### config.mk
export PLATFORM = ihp-sg13g2
export DESIGN_NAME = mem_access_unit
export DESIGN_NICKNAME = d
export VERILOG_FILES = /design/src/rtl/mem_access_unit.sv
export SDC_FILE = /design/constraint.sdc
export NUM_CORES = 1
export LEC_CHECK = 0
export ABC_AREA = 1
export BUFFER_PORTS_ARGS = -buffer_cell sg13g2_buf_2
export CAP_MARGIN = 20
export CORE_MARGIN = 20
export CORE_UTILIZATION = 40
export DETAILED_ROUTE_END_ITERATION = 10
export GPL_ROUTABILITY_DRIVEN = 0
export PLACE_DENSITY = 0.65
export SYNTH_ARGS = -nofsm -noshare
export SYNTH_HDL_FRONTEND = slang
export SYNTH_SLANG_ARGS = --single-unit
### constraint.sdc
create_clock -name clock -period 3.97 [get_ports clock]
set_input_delay 0.397 -clock clock [delete_from_list [all_inputs] [get_ports clock]]
set_output_delay 0.397 -clock clock [all_outputs]
set_load 0.01 [all_outputs]
### src/rtl/mem_access_unit.sv
// Load/store unit between the MEM stage and a word-wide data memory; sub-word stores use read-modify-write.
// Latency from transfer edge to resp_valid: load 2, word store 2, sub-word store 3, error 1 cycles.
// Backpressure: req_ready is high only in IDLE, one request in flight; the response cannot be stalled.
//
// Ports:
//   clock, reset            rising-edge clock, asynchronous active-high reset
//   req_valid/req_ready     request handshake; req_write, req_size, req_signed, req_addr, req_wdata request fields
//   resp_valid              one-cycle completion pulse carrying resp_rdata (extended load data) and resp_error
//   dmAddress               word-aligned memory address
//   dmWriteEnabled          memory write strobe
//   dmWriteInput            memory write data
//   dmReadResult            combinational memory read data for dmAddress
module mem_access_unit #(
  parameter int MEM_ADDR_BITS = 12
) (
  input  logic        clock,
  input  logic        reset,
  input  logic        req_valid,
  output logic        req_ready,
  input  logic        req_write,
  input  logic [1:0]  req_size,
  input  logic        req_signed,
  input  logic [31:0] req_addr,
  input  logic [31:0] req_wdata,
  output logic        resp_valid,
  output logic [31:0] resp_rdata,
  output logic [1:0]  resp_error,
  output logic [31:0] dmAddress,
  output logic        dmWriteEnabled,
  output logic [31:0] dmWriteInput,
  input  logic [31:0] dmReadResult
);

  typedef enum logic [2:0] {IDLE, READ, MERGE, WRITE, DONE} state_t;

  state_t      state_q, state_d;
  logic [1:0]  size_q, size_d;
  logic        signed_q, signed_d;
  logic [31:0] addr_q, addr_d;
  // Holds store data from transfer; MERGE overlays it onto the old memory word.
  logic [31:0] merge_q, merge_d;
  logic [31:0] rdata_q, rdata_d;
  logic [1:0]  err_q, err_d;
  // Last address driven to memory, so dmAddress holds between accesses.
  logic [31:0] dm_addr_q, dm_addr_d;

  logic        misaligned, out_of_range;
  logic [31:0] word_addr;
  logic [4:0]  byte_sel;
  logic [4:0]  half_sel;
  logic [7:0]  ld_byte;
  logic [15:0] ld_half;
  logic [31:0] ld_ext;
  logic [31:0] merged;

  assign misaligned   = (req_size == 2'd3) ||
                        (req_size == 2'd1 && req_addr[0]) ||
                        (req_size == 2'd2 && req_addr[1:0] != 2'b00);
  assign out_of_range = |req_addr[31:MEM_ADDR_BITS];

  assign word_addr = {addr_q[31:2], 2'b00};
  assign byte_sel  = {addr_q[1:0], 3'b000};
  assign half_sel  = {addr_q[1], 4'b0000};
  assign ld_byte   = dmReadResult[byte_sel +: 8];
  assign ld_half   = dmReadResult[half_sel +: 16];

  always_comb begin
    ld_ext = dmReadResult;
    case (size_q)
      2'd0:    ld_ext = {{24{signed_q & ld_byte[7]}}, ld_byte};
      2'd1:    ld_ext = {{16{signed_q & ld_half[15]}}, ld_half};
      default: ld_ext = dmReadResult;
    endcase
  end

  always_comb begin
    merged = dmReadResult;
    if (size_q == 2'd0) merged[byte_sel +: 8]  = merge_q[7:0];
    else                merged[half_sel +: 16] = merge_q[15:0];
  end

  always_comb begin
    state_d        = state_q;
    size_d         = size_q;
    signed_d       = signed_q;
    addr_d         = addr_q;
    merge_d        = merge_q;
    rdata_d        = rdata_q;
    err_d          = err_q;
    dm_addr_d      = dm_addr_q;
    req_ready      = 1'b0;
    resp_valid     = 1'b0;
    dmWriteEnabled = 1'b0;
    dmAddress      = dm_addr_q;

    case (state_q)
      IDLE: begin
        req_ready = 1'b1;
        if (req_valid) begin
          size_d   = req_size;
          signed_d = req_signed;
          addr_d   = req_addr;
          rdata_d  = '0;
          err_d    = misaligned ? 2'd1 : (out_of_range ? 2'd2 : 2'd0);
          if (req_write) merge_d = req_wdata;
          if (misaligned || out_of_range) state_d = DONE;
          else if (!req_write)            state_d = READ;
          else if (req_size == 2'd2)      state_d = WRITE;
          else                            state_d = MERGE;
        end
      end
      READ: begin
        dmAddress = word_addr;
        dm_addr_d = word_addr;
        rdata_d   = ld_ext;
        state_d   = DONE;
      end
      MERGE: begin
        dmAddress = word_addr;
        dm_addr_d = word_addr;
        merge_d   = merged;
        state_d   = WRITE;
      end
      WRITE: begin
        dmAddress      = word_addr;
        dm_addr_d      = word_addr;
        dmWriteEnabled = 1'b1;
        state_d        = DONE;
      end
      DONE: begin
        resp_valid = 1'b1;
        state_d    = IDLE;
      end
      default: state_d = IDLE;
    endcase
  end

  always_ff @(posedge clock or posedge reset) begin
    if (reset) begin
      state_q   <= IDLE;
      size_q    <= 2'd0;
      signed_q  <= 1'b0;
      addr_q    <= '0;
      merge_q   <= '0;
      rdata_q   <= '0;
      err_q     <= 2'd0;
      dm_addr_q <= '0;
    end else begin
      state_q   <= state_d;
      size_q    <= size_d;
      signed_q  <= signed_d;
      addr_q    <= addr_d;
      merge_q   <= merge_d;
      rdata_q   <= rdata_d;
      err_q     <= err_d;
      dm_addr_q <= dm_addr_d;
    end
  end

  assign resp_rdata   = resp_valid ? rdata_q : '0;
  assign resp_error   = resp_valid ? err_q : 2'd0;
  assign dmWriteInput = merge_q;

endmodule

### ihp-sg13g2_excerpts/config.mk
# Some lines of ihp-sg13g2/config.mk
# The design's config.mk overrides what is set with ?=.
export DONT_USE_CELLS += \
sg13g2_lgcp_1 \
sg13g2_sighold \
sg13g2_slgcp_1 \
sg13g2_dfrbp_2
export IO_PLACER_V ?= Metal2
export IO_PLACER_H ?= Metal3
export CORE_MARGIN ?= 17.5
export PLACE_DENSITY ?= 0.65
export MIN_ROUTING_LAYER    ?= Metal2
export MAX_ROUTING_LAYER    ?= Metal5
### ihp-sg13g2_excerpts/tech.lef
# Some lines of ihp-sg13g2/lef/sg13g2_tech.lef
LAYER Metal2
  TYPE ROUTING ;
  DIRECTION VERTICAL ;
  PITCH 0.48 ;
  WIDTH 0.20 ;
END Metal2
LAYER Metal3
  TYPE ROUTING ;
  DIRECTION HORIZONTAL ;
  PITCH 0.42 ;
  WIDTH 0.20 ;
END Metal3
LAYER Metal4
  TYPE ROUTING ;
  DIRECTION VERTICAL ;
  PITCH 0.48 ;
  WIDTH 0.20 ;
END Metal4
LAYER Metal5
  TYPE ROUTING ;
  DIRECTION HORIZONTAL ;
  PITCH 0.42 ;
  WIDTH 0.20 ;
END Metal5
# Some lines of ihp-sg13g2/lef/sg13g2_stdcell.lef
SITE CoreSite
  CLASS CORE ;
  SIZE 0.48 BY 3.78 ;
END CoreSite
### ihp-sg13g2_excerpts/setRC.tcl
# Some lines of ihp-sg13g2/setRC.tcl
# Resistance in kohm and capacitance in pF, per um of wire. Final timing uses extracted values instead.
set_layer_rc -layer Metal2 -resistance 2.53519E-03 -capacitance 1.69121E-04
set_layer_rc -layer Metal3 -resistance 1.54329E-03 -capacitance 1.82832E-04
set_layer_rc -layer Metal4 -resistance 6.31424E-04 -capacitance 1.66454E-04
set_layer_rc -layer Metal5 -resistance 6.84051E-04 -capacitance 8.57431E-05
set_wire_rc -signal -resistance 2.07259E-03 -capacitance 1.73072E-04
set_wire_rc -clock -resistance 2.48603E-03 -capacitance 1.44812E-04
### ihp-sg13g2_excerpts/cells.lib
/* An excerpt, not the whole library; the values are those that the flow read. It holds, for a
   selection of cell families, the type with the most total area after synthesis of run 1. It also
   covers part of the worst setup path after synthesis of run 1. Some of that path's arcs have their
   delay table, with only the index points near the path's slews and loads. Where several tables fit
   an arc's edges, the slowest sets its delay; tables that set no delay on this path are left out.
   The other tables are samples, cut to their first index points. Everything else is left out. */
/* ihp-sg13g2/lib/sg13g2_stdcell_typ_1p20V_25C.lib */
library (sg13g2_stdcell_typ_1p20V_25C) {
  delay_model : table_lookup;
  capacitive_load_unit (1,pf);
  leakage_power_unit : "1pW";
  time_unit : "1ns";
  voltage_unit : "1V";
  nom_temperature : 25;
  nom_voltage : 1.2;
  operating_conditions (sg13g2_stdcell_typ_1p20V_25C) {
    process : 1;
    temperature : 25;
    voltage : 1.2;
  }
  power_lut_template (POWER_7x7ds1) {
    variable_1 : input_transition_time;
    variable_2 : total_output_net_capacitance;
  }
  lu_table_template (TIMING_DELAY_7x7ds1) {
    variable_1 : input_net_transition;
    variable_2 : total_output_net_capacitance;
  }
  power_lut_template (passive_POWER_7x1ds1) {
    variable_1 : input_transition_time;
  }
  cell (sg13g2_buf_1) {
    area : 7.2576;
    pin (X) {
      direction : "output";
      function : "A";
      timing () {
        related_pin : "A";
        timing_sense : positive_unate;
        timing_type : combinational;
        cell_rise (TIMING_DELAY_7x7ds1) {
          index_1 ("0.0966, 0.174");
          index_2 ("0.039, 0.0648");
          values ( \
            "0.192875, 0.26469", \
            "0.214343, 0.286279" \
          );
        }
      }
    }
    pin (A) {
      direction : "input";
      capacitance : 0.00226339;
    }
  }
  cell (sg13g2_dfrbpq_1) {
    area : 48.9888;
    cell_leakage_power : 510.516;
    pin (Q) {
      direction : "output";
      function : "IQ";
      timing () {
        related_pin : "CLK";
        timing_sense : non_unate;
        timing_type : rising_edge;
        cell_rise (TIMING_DELAY_7x7ds1) {
          index_1 ("0.0186, 0.0966");
          index_2 ("0.001, 0.0234");
          values ( \
            "0.156312, 0.221556", \
            "0.193883, 0.259702" \
          );
        }
      }
    }
    pin (CLK) {
      direction : "input";
      capacitance : 0.00276968;
      internal_power () {
        rise_power (passive_POWER_7x1ds1) {
          index_1 ("0.0186, 0.0966");
          values ( \
            "0.0110468, 0.0106605" \
          );
        }
      }
    }
    pin (D) {
      direction : "input";
      capacitance : 0.00141962;
    }
    pin (RESET_B) {
      direction : "input";
      capacitance : 0.00508666;
    }
    ff (IQ,IQN) {
      clear : "RESET_B'";
      clocked_on : "CLK";
      next_state : "D";
    }
  }
  cell (sg13g2_mux2_1) {
    area : 18.144;
    cell_leakage_power : 246.339;
    pin (X) {
      direction : "output";
      function : "(!S*A0)+(S*A1)";
      timing () {
        related_pin : "S";
        timing_sense : negative_unate;
        timing_type : combinational;
        when : "(A0 * !A1)";
        cell_fall (TIMING_DELAY_7x7ds1) {
          index_1 ("0.174, 0.3294, 0.6408");
          index_2 ("0.001, 0.0234, 0.039");
          values ( \
            "0.193266, 0.259153, 0.295551", \
            "0.223782, 0.289763, 0.326061", \
            "0.268417, 0.334422, 0.370815" \
          );
        }
      }
    }
    pin (A0) {
      direction : "input";
      capacitance : 0.00278055;
    }
    pin (A1) {
      direction : "input";
      capacitance : 0.00288461;
    }
    pin (S) {
      direction : "input";
      capacitance : 0.00505031;
    }
  }
  cell (sg13g2_nand2_1) {
    area : 7.2576;
    cell_leakage_power : 81.2456;
    pin (Y) {
      direction : "output";
      function : "!(A*B)";
      internal_power () {
        related_pin : "B";
        rise_power (POWER_7x7ds1) {
          index_1 ("0.0186, 0.0966");
          index_2 ("0.001, 0.0234");
          values ( \
            "0.00191815, 0.00206323", \
            "0.00176814, 0.00192937" \
          );
        }
      }
    }
    pin (A) {
      direction : "input";
      capacitance : 0.00288593;
    }
    pin (B) {
      direction : "input";
      capacitance : 0.00297812;
    }
  }
  cell (sg13g2_nor2_1) {
    area : 7.2576;
    pin (Y) {
      direction : "output";
      function : "!(A+B)";
      timing () {
        related_pin : "B";
        timing_sense : negative_unate;
        timing_type : combinational;
        cell_rise (TIMING_DELAY_7x7ds1) {
          index_1 ("0.0186, 0.0966");
          index_2 ("0.001, 0.0234");
          values ( \
            "0.0354437, 0.167884", \
            "0.0583183, 0.203188" \
          );
        }
      }
    }
    pin (A) {
      direction : "input";
      capacitance : 0.00304068;
    }
    pin (B) {
      direction : "input";
      capacitance : 0.00291906;
    }
  }
  cell (sg13g2_nor2_2) {
    area : 10.8864;
    pin (Y) {
      direction : "output";
      function : "!(A+B)";
      timing () {
        related_pin : "B";
        timing_sense : negative_unate;
        timing_type : combinational;
        cell_fall (TIMING_DELAY_7x7ds1) {
          index_1 ("0.0186, 0.0966");
          index_2 ("0.001, 0.0234");
          values ( \
            "0.0197571, 0.0476104", \
            "0.0386333, 0.0870498" \
          );
        }
      }
    }
    pin (A) {
      direction : "input";
      capacitance : 0.00580332;
    }
    pin (B) {
      direction : "input";
      capacitance : 0.00560432;
    }
  }
  cell (sg13g2_o21ai_1) {
    area : 9.072;
    cell_leakage_power : 126.64;
    pin (Y) {
      direction : "output";
      function : "!((A1+A2)*B1)";
    }
    pin (A1) {
      direction : "input";
      capacitance : 0.00337155;
    }
    pin (A2) {
      direction : "input";
      capacitance : 0.0033406;
    }
    pin (B1) {
      direction : "input";
      capacitance : 0.00320963;
    }
  }
}
# Word level (Yosys, flattened, before mapping)

Cells that the tools add are included.

Register bits after elaboration: 136
Input bits: 103
Output and inout bits: 101

Shift-type cells: 6
Equal/unequal tests: 10
Bitwise logic cells: 2
Mux-type cells: 22
Add/subtract/negate cells: 2
Reductions and logical operators: 16

Operators by type and width:

| cell                                                                    | number |
|---|---|
| 32-bit 2-to-1 mux                                                       | 6 |
| 32-bit case mux with 2 select lines                                     | 3 |
| 32-bit bitwise mux                                                      | 2 |
| 16-bit by 7-bit variable shift with 32-bit output, first input constant | 1 |
| 8-bit by 7-bit variable shift with 32-bit output, first input constant  | 1 |
| 16-bit by 7-bit variable part select with 32-bit output                 | 1 |
| 32-bit by 6-bit variable part select with 16-bit output                 | 1 |
| 32-bit by 6-bit variable part select with 8-bit output                  | 1 |
| 8-bit by 7-bit variable part select with 32-bit output                  | 1 |
| 20-bit OR reduction                                                     | 1 |
| 5-bit negator with 7-bit output                                         | 2 |
| 3-bit case mux with 3 select lines                                      | 1 |
| 2-bit 2-to-1 mux                                                        | 4 |
| 3-bit by 2-bit equality test with 1-bit output, second input constant   | 2 |
| 3-bit 2-to-1 mux                                                        | 2 |
| 2-bit nonzero test                                                      | 3 |
| 2-bit by 1-bit equality test with 1-bit output, second input constant   | 2 |
| 2-bit equality test, second input constant                              | 2 |
| 1-bit 2-to-1 mux                                                        | 4 |
| 2-bit inequality test, second input constant                            | 2 |
| 2-bit AND reduction                                                     | 2 |
| 3-bit by 1-bit equality test with 1-bit output, second input constant   | 1 |
| 3-bit equality test, second input constant                              | 1 |
| 3-bit logical NOT                                                       | 1 |
| 7 further kinds                                                         | 11 |

# Depth between registers and ports, before layout

Gate-level depths: netlist of run 1.

Word-level depth: 8
Depth in mapped cells: 12
Gate-level depth less buffers: 9

# Worst setup path before layout of run 1

Ideal clock, no wire load.

Path kind: register -> output
Start: reg state_q[1]
End: out dmAddress[10]
Stages on the path, launching flop included: 5
Path buffers: 1
Path slack: 2.709 ns
Arrival: 0.864 ns
Cell sequence: dfrbpq_1 -> nor2_2 -> nor2_1 -> buf_1 -> mux2_1

Word-level cells in the longest chain between the ends: 3

RTL lines:

| what                                                                                                                    | RTL line | RTL |
|---|---|---|
| from (decl)                                                                                                             | 36       | `state_t state_q, state_d;` |
| from (signal assigned)                                                                                                  | 149      | `state_q <= state_d;` |
| 3-bit by 2-bit equality test with 1-bit output / 3-bit by 1-bit equality test with 1-bit output (equally long branches) | 96       | `case (state_q)` |
| 3-bit OR reduction (no source line) (*)                                                                                 | --       |  |
| 32-bit 2-to-1 mux (*)                                                                                                   | 96       |  |
| to (decl)                                                                                                               | 28       | `output logic [31:0] dmAddress,` |

Every way passes the cells marked *; elsewhere a longest branch is shown, timed or not.

# Worst setup path after layout of run 1

Start: reg state_q[0]
End: out dmAddress[12]

Same word-level chain as after synthesis.

# The excerpt's cells in the synthesized netlist of run 1

Cells by type:

| cell             | number | area (µm²) |
|---|---|---|
| dfrbpq_1         | 136    | 6662.5 |
| nand2_1          | 171    | 1241.0 |
| mux2_1           | 54     | 979.8 |
| o21ai_1          | 75     | 680.4 |
| nor2_1           | 77     | 558.8 |
| buf_1            | 23     | 166.9 |
| nor2_2           | 6      | 65.3 |
| other types (19) | 249    | 2145.3 |
| total            | 791    | 12500.1 |

# Slew, load and delay along the worst setup path after synthesis of run 1

Ideal clock, no wire load.

Path kind: register -> output
Launch clock arrival: 0.0000 ns

Arcs:

| cell     | timing arc | edge in and out | slew at the input (ns) | output load (pF) | cell delay (ns) | output arrival (ns) |
|---|---|---|---|---|---|---|
| dfrbpq_1 | CLK->Q     | rise->rise      | 0.0000                 | 0.0175           | 0.1954          | 0.1954 |
| nor2_2   | B->Y       | rise->fall      | 0.0806                 | 0.0112           | 0.0549          | 0.2503 |
| nor2_1   | B->Y       | fall->rise      | 0.0377                 | 0.0171           | 0.1382          | 0.3885 |
| buf_1    | A->X       | rise->rise      | 0.1579                 | 0.0510           | 0.2432          | 0.6318 |
| mux2_1   | S->X       | rise->fall      | 0.2153                 | 0.0114           | 0.2321          | 0.8638 |

Arrival: 0.8638 ns
Data required time: 3.5730 ns
Path slack: 2.7092 ns

==> impl_metrics.env, run 1 <==
export IMPL_outcome="finished with violations"
export IMPL_violations="fanout limit"
export IMPL_ys_warn_count=1
export IMPL_synth_distinct_cells=26
export IMPL_grt_pass1_vias=6586
export IMPL_yosys_area_top_type_share_pct=53.30
export IMPL_worst_path_max_fanout=8
export IMPL_utilization_pct=52.30
export IMPL_synth_comb_area_leader="simple AND/OR/NAND/NOR gates"
export IMPL_avgSynthCellArea_um2=15.80
export IMPL_overflow=0
export IMPL_synth_area_leaders="dfrbpq_1, nand2_1, mux2_1"
export IMPL_antenna_found_initial=0
export IMPL_drt_pass1_iter_count=4
export IMPL_viasPerCell=5.736
export IMPL_clk_pin_slew_worst_paths_ns=0.02
export IMPL_post_place_ws_ns=1.985
export IMPL_htree_num_levels=5
export IMPL_fin_skew_ns=0.01099
export IMPL_grt_pass1_wl_mm=47.47
export IMPL_slew_headroom_pct=77.63
export IMPL_cp_start_kind="flip-flop"
export IMPL_start_util_pct=40.81
export IMPL_p_int_mw=4.002
export IMPL_clk_path_buf_depth=3
export IMPL_path_class="flip-flop to output port"
export IMPL_max_freq_mhz=420.6
export IMPL_whs_ns=0.2055
export IMPL_period_share_pct=59.88
export IMPL_drtIter0Drc=297
export IMPL_final_area_mm2=0.01602
export IMPL_ctsResizeCount=0
export IMPL_dpl_hpwl_mm=25.72
export IMPL_final_setup_viol_count=0
export IMPL_fin_nets=1181
export IMPL_vias=6218
export IMPL_seq_area_mm2=0.006662
export IMPL_power_switching_mw=1.289
export IMPL_synthXorXnorAreaFrac_pct=0
export IMPL_die_area_mm2=0.04700
export IMPL_synth_compound_area_share_pct=11.72
export IMPL_portBuffers=203
export IMPL_slew_viol_final=0
export IMPL_syn_to_final_growth_pct=28.16
export IMPL_period_needed_ns=2.377
export IMPL_fp_dieH_um=216.8
export IMPL_route_detailed_drc=0
export IMPL_crit_path_max_incr_delay_ns=0.27
export IMPL_ys_seq_area_share_pct=53.30
export IMPL_critical_path_slowest_cell="buf_1"
export IMPL_synthMuxAreaShare_pct=7.838
export IMPL_antenna_cells=0
export IMPL_cts_made_buffers=49
export IMPL_die_w_um=216.8
export IMPL_synth_most_common_cell="nand2_1"
export IMPL_synth_seq_cells=136
export IMPL_num_rows=46
export IMPL_taps=0
export IMPL_leakagePower_nw=1012
export IMPL_drv_cap=0
export IMPL_tritoncts="done"
export IMPL_rsz0062_at_grt="no"
export IMPL_syn_area_mm2=0.01250
export IMPL_synth_top_cell_by_area="dfrbpq_1"
export IMPL_fill_cells=1792
export IMPL_io_pins=204
export IMPL_clock_sinks=136
export IMPL_cp_buffers_inverters=4
export IMPL_fin_ws_ns=1.593
export IMPL_syn_instance_count=791
export IMPL_worst_ep_arrival_time_ns=1.98
export IMPL_grt_max_degree=17
export IMPL_cp_top_family="buffers and inverters"
export IMPL_placed_area_mm2=0.01447
export IMPL_hp_class="input port to flip-flop"
export IMPL_clock_tree_root_cell="buf_8"
export IMPL_power_frac_comb_pct=19.8
export IMPL_setup_tns_ns=0
export IMPL_hold_viol=0
export IMPL_switching_share_pct=24.36
export IMPL_cts_hold_buf=0
export IMPL_multi_input_area_mm2=0.004957
export IMPL_cp_required_ns=3.57
export IMPL_seqPwrFrac_pct=48.1
export IMPL_drive_gt1_share_pct=25.00
export IMPL_clkLatencyLatePin_ns=0.37
export IMPL_grtUsageTotal_pct=8.977
export IMPL_wl_per_cell_um=29.35
export IMPL_routed_wl_mm=31.81
export IMPL_vdd_drop_max_mv=5.523
export IMPL_synth_nets=894
export IMPL_ant_nets=0
export IMPL_p_clk_share_pct=32.1
export IMPL_worst_path_most_repeated_cell="buf_1"
export IMPL_p_per_area_mw_per_mm2=330.4
export IMPL_synth_common_cells="nand2_1, dfrbpq_1, inv_1"
export IMPL_coreArea_mm2=0.03063
export IMPL_endpoint_kind="output port"
export IMPL_synth_main_ff_cell="dfrbpq_1"
export IMPL_synth_simple_area_share_pct=20.09
export IMPL_path_cells="nor2_2 > nor2_1 > buf_1 > buf_1 > buf_1 > mux2_1 > buf_2"
export IMPL_fanout_violations=1
export IMPL_max_slew_worst_pin_slew_ns=0.5610
export IMPL_postCtsSetupBuffers=0
[worst register-to-register path, stage delays in order (launching register included)]
cell and delay, ns:
dfrbpq_1 0.22, inv_1 0.07, nor3_1 0.44, a21oi_2 0.27, nor2_2 0.15, buf_1 0.16
buf_1 0.17, nor2_1 0.06, a21oi_1 0.06
[cells by family (layout without fill, tap and decap cells)]
logic type | Yosys count | after routing
and+or+nand+nor | 322 | 322
AOI/OAI and AO/OA | 154 | 154
DFF | 136 | 136
buffers and inverters | 125 | 418
muxes | 54 | 54
[layout by cell type (no fill, tap or decap)]
master    instances
buf_8            33
inv_2             1
nor2b_2           2
nor3_2            1
nor2_2            6
nand2_1         171
inv_1            88
a22oi_1          29
nor4_1            1
nand3b_1          2
dfrbpq_1        136
and2_1            1
mux2_1           54
a21oi_1          47
nor2b_1           5
buf_1            74
a21oi_2           3
buf_16           16
nor2_1           77
buf_2           203
nand2b_1          8
inv_4             3
nand3_1          42
nor3_1            3
nand2_2           3
o21ai_1          75
[power groups by stage]
stage          Clock [mW]  Sequential, mW  Combinational [mW]
2_1_floorplan           0            2.53               0.672
3_3_place_gp            0            2.57                1.02
3_5_place_dp            0            2.56                1.04
4_1_cts              1.71            2.55                1.05
5_1_grt              1.79            2.58                1.17
6_report             1.70            2.55                1.05
[registers in the layout, indices dropped and copies added, names as in the netlist]
name,flops
err_q,2
rdata_q,32
size_q,2
state_q,3
signed_q,1
addr_q,32
dm_addr_q,32
dmWriteInput,32
[metrics by stage]
stage / instances / power, mW
detailed placement: 1027 / 3.605
global route: 1084 / 5.538
global placement: 1027 / 3.589
finish: 1084 / 5.293
floorplan: 791 / 3.204
CTS: 1084 / 5.312
[routing by layer]
metal	global-route usage, %	wire length, µm
Metal3	15.18	15070
Metal4	0.06540	585
Metal5	0	54
Metal2	21.30	16100
[area by class of cell]
cell class,instances,area share (%)
flip-flops and latches,136,41.59
repair buffers,277,14.85
multi-input cells,530,30.94
inverters,84,2.967
clock buffers,49,9.388
clock inverters,8,0.2718
[final timing paths]
check                             start              end  slack [ns]  cells past startpoint
setup / recovery             state_q[0]    dmAddress[12]        1.59                      7
hold / removal             req_addr[26]       addr_q[26]        0.21                      3
setup reg to reg             state_q[1]  dmWriteInput[3]        2.25                      8
hold reg to reg            dm_addr_q[1]     dm_addr_q[1]        0.27                      1
max in group asynchronous         reset    dm_addr_q[31]        2.60                      6
min in group asynchronous         reset        addr_q[3]        0.41                      2
Note: power is estimated with default switching activity, not from simulation.
==> run 2: changes to the inputs <==
--- a/config.mk
+++ b/config.mk
@@ -12,7 +12,7 @@
 export CORE_UTILIZATION = 40
 export DETAILED_ROUTE_END_ITERATION = 10
 export GPL_ROUTABILITY_DRIVEN = 0
-export PLACE_DENSITY = 0.65
+export PLACE_DENSITY = 0.67
 export SYNTH_ARGS = -nofsm -noshare
 export SYNTH_HDL_FRONTEND = slang
 export SYNTH_SLANG_ARGS = --single-unit
==> constraint.sdc (replaced) <==
create_clock -name clock -period 2 [get_ports clock]
set_input_delay 0.2 -clock clock [delete_from_list [all_inputs] [get_ports clock]]
set_output_delay 0.2 -clock clock [all_outputs]
set_load 0.01 [all_outputs]
==> run 2 against run 1 <==
Sequential cell count is the same. Global-route usage up 0.25 points. Critical path depth fell by 2. Power rose by 100%. Largest cell class unchanged. The flow still finishes with violations (fanout limit). Highest routed layer unchanged.
==> impl_metrics.env, run 2 (same netlist as run 1, synthesis figures left out) <==
export IMPL_violations="fanout limit"
export IMPL_dpl_hpwl_mm=26.21
export IMPL_taps=0
export IMPL_vdd_drop_max_mv=24.16
export IMPL_routed_wl_mm=32.79
export IMPL_grtUsageTotal_pct=9.227
export IMPL_final_setup_viol_count=0
export IMPL_drt_pass1_iter_count=4
export IMPL_fin_nets=1195
export IMPL_utilization_pct=52.86
export IMPL_grt_pass1_vias=6637
export IMPL_power_switching_mw=2.637
export IMPL_htree_num_levels=5
export IMPL_whs_ns=0.01603
export IMPL_timing_rr_end="addr_q[29]"
export IMPL_worst_ep_arrival_time_ns=1.64
export IMPL_switching_share_pct=24.88
export IMPL_leakagePower_nw=1010
export IMPL_slew_headroom_pct=81.21
export IMPL_metal3WireLength_mm=15.13
export IMPL_p_per_area_mw_per_mm2=654.4
export IMPL_wl_metal2_mm=16.87
export IMPL_viasPerCell=5.790
export IMPL_rr_worst_depth=9
export IMPL_path_class="flip-flop to output port"
export IMPL_fp_dieH_um=216.8
export IMPL_hold_viol=0
export IMPL_clkLatencyLatePin_ns=0.37
export IMPL_drtIter0Drc=307
export IMPL_fanout_violations=1
export IMPL_route_detailed_drc=0
export IMPL_fin_skew_ns=0.006931
export IMPL_ctsResizeCount=0
export IMPL_clock_tree_root_cell="buf_8"
export IMPL_period_share_pct=92.13
export IMPL_worst_path_max_fanout=8
export IMPL_cp_start_kind="flip-flop"
export IMPL_ant_nets=0
export IMPL_p_total_mw=10.60
export IMPL_wl_per_cell_um=29.87
export IMPL_power_frac_comb_pct=20.1
export IMPL_wl_metal4_um=734
export IMPL_die_w_um=216.8
export IMPL_clk_pin_slew_worst_paths_ns=0.02
export IMPL_drv_cap=0
export IMPL_outcome="finished with violations"
export IMPL_clock_sinks=136
export IMPL_drive_gt1_share_pct=25.14
export IMPL_fill_cells=1745
export IMPL_endpoint_kind="output port"
export IMPL_num_rows=46
export IMPL_slew_viol_final=0
export IMPL_grt_pass1_wl_mm=48.52
export IMPL_coreArea_mm2=0.03063
export IMPL_grt_max_degree=17
export IMPL_rsz0062_at_grt="no"
export IMPL_start_util_pct=40.81
export IMPL_mostFrequentLayoutCells="buf_2, nand2_1, dfrbpq_1"
export IMPL_hp_class="input port to flip-flop"
export IMPL_cts_made_buffers=49
export IMPL_tritoncts="done"
export IMPL_hold_end="addr_q[30]"
export IMPL_setup_tns_ns=0
export IMPL_die_area_mm2=0.04700
export IMPL_io_pins=204
export IMPL_whs_path_depth=3
export IMPL_seqPwrFrac_pct=47.8
export IMPL_cp_required_ns=1.80
export IMPL_vias=6357
export IMPL_max_slew_worst_pin_slew_ns=0.4712
export IMPL_regToRegSetupSlack_ns=0.55
export IMPL_portBuffers=203
export IMPL_syn_to_final_growth_pct=29.52
export IMPL_hp_start="req_addr[30]"
export IMPL_p_clk_share_pct=32.1
export IMPL_clk_path_buf_depth=3
export IMPL_overflow=0
export IMPL_p_int_mw=7.958
export IMPL_layout_commonest_cell="buf_2"
export IMPL_period_needed_ns=1.843
export IMPL_antenna_found_initial=0
export IMPL_max_freq_mhz=542.7
export IMPL_r2r_start="state_q[1]"
export IMPL_antenna_cells=0
[run 2: timing repair]
action,CTS,global route
hold endpoints to repair,2,4
setup buffers,0,0
hold buffers,2,4
[run 2: how the worst max path moves through the flow]
stage / startpoint / endpoint / slack, ns / cells past startpoint
floorplan: reset / addr_q[0] / 0.40 / 1
global placement: state_q[1] / dmAddress[29] / 0.58 / 5
detailed placement: state_q[1] / dmAddress[10] / 0.55 / 5
CTS: state_q[1] / dmAddress[28] / 0.14 / 5
global route: state_q[0] / dmAddress[10] / 0.02 / 5
finish: state_q[1] / dmAddress[28] / 0.16 / 5
[run 2: area by class of cell]
cell class	count	area, µm²	area share, %
Multi-Input combinational cell	530	4957	30.61
Sequential cell	136	6662	41.15
Timing Repair Buffer	291	2547	15.73
Clock buffer	49	1504	9.290
Clock inverter	8	43.55	0.2689
Inverter	84	477.2	2.947
[run 2: layer usage]
metal   up-vias  part of all wire (%)  track usage, %
Metal1     3309                     -               -
Metal2     2938                    51           22.12
Metal3      106                    46           15.45
Metal4        4                   2.2         0.02803
Metal5        -                  0.18               0
[run 2: power by group through the flow]
stage / sequential [mW] / clock, mW / combinational (mW)
floorplan: 5.01 / 0 / 1.33
global placement: 5.09 / 0 / 2.07
detailed placement: 5.09 / 0 / 2.10
CTS: 5.07 / 3.43 / 2.12
global route: 5.14 / 3.56 / 2.35
finish: 5.07 / 3.40 / 2.12
[run 2: worst max-delay path, stage by stage (launching register included)]
cell,delay (ns)
dfrbpq_1,0.22
nor2_2,0.07
nor2_1,0.37
buf_1,0.30
mux2_1,0.22
buf_2,0.09
[run 2: stage by stage]
step / setup WS [ns] / std cells / cell area (µm²)
6_report: 0.1574 / 1098 / 16190
5_1_grt: 0.02320 / 1098 / 16190
4_1_cts: 0.1370 / 1094 / 16130
3_5_place_dp: 0.5503 / 1035 / 14550
3_3_place_gp: 0.5842 / 1035 / 14550
2_1_floorplan: 0.4047 / 791 / 12500
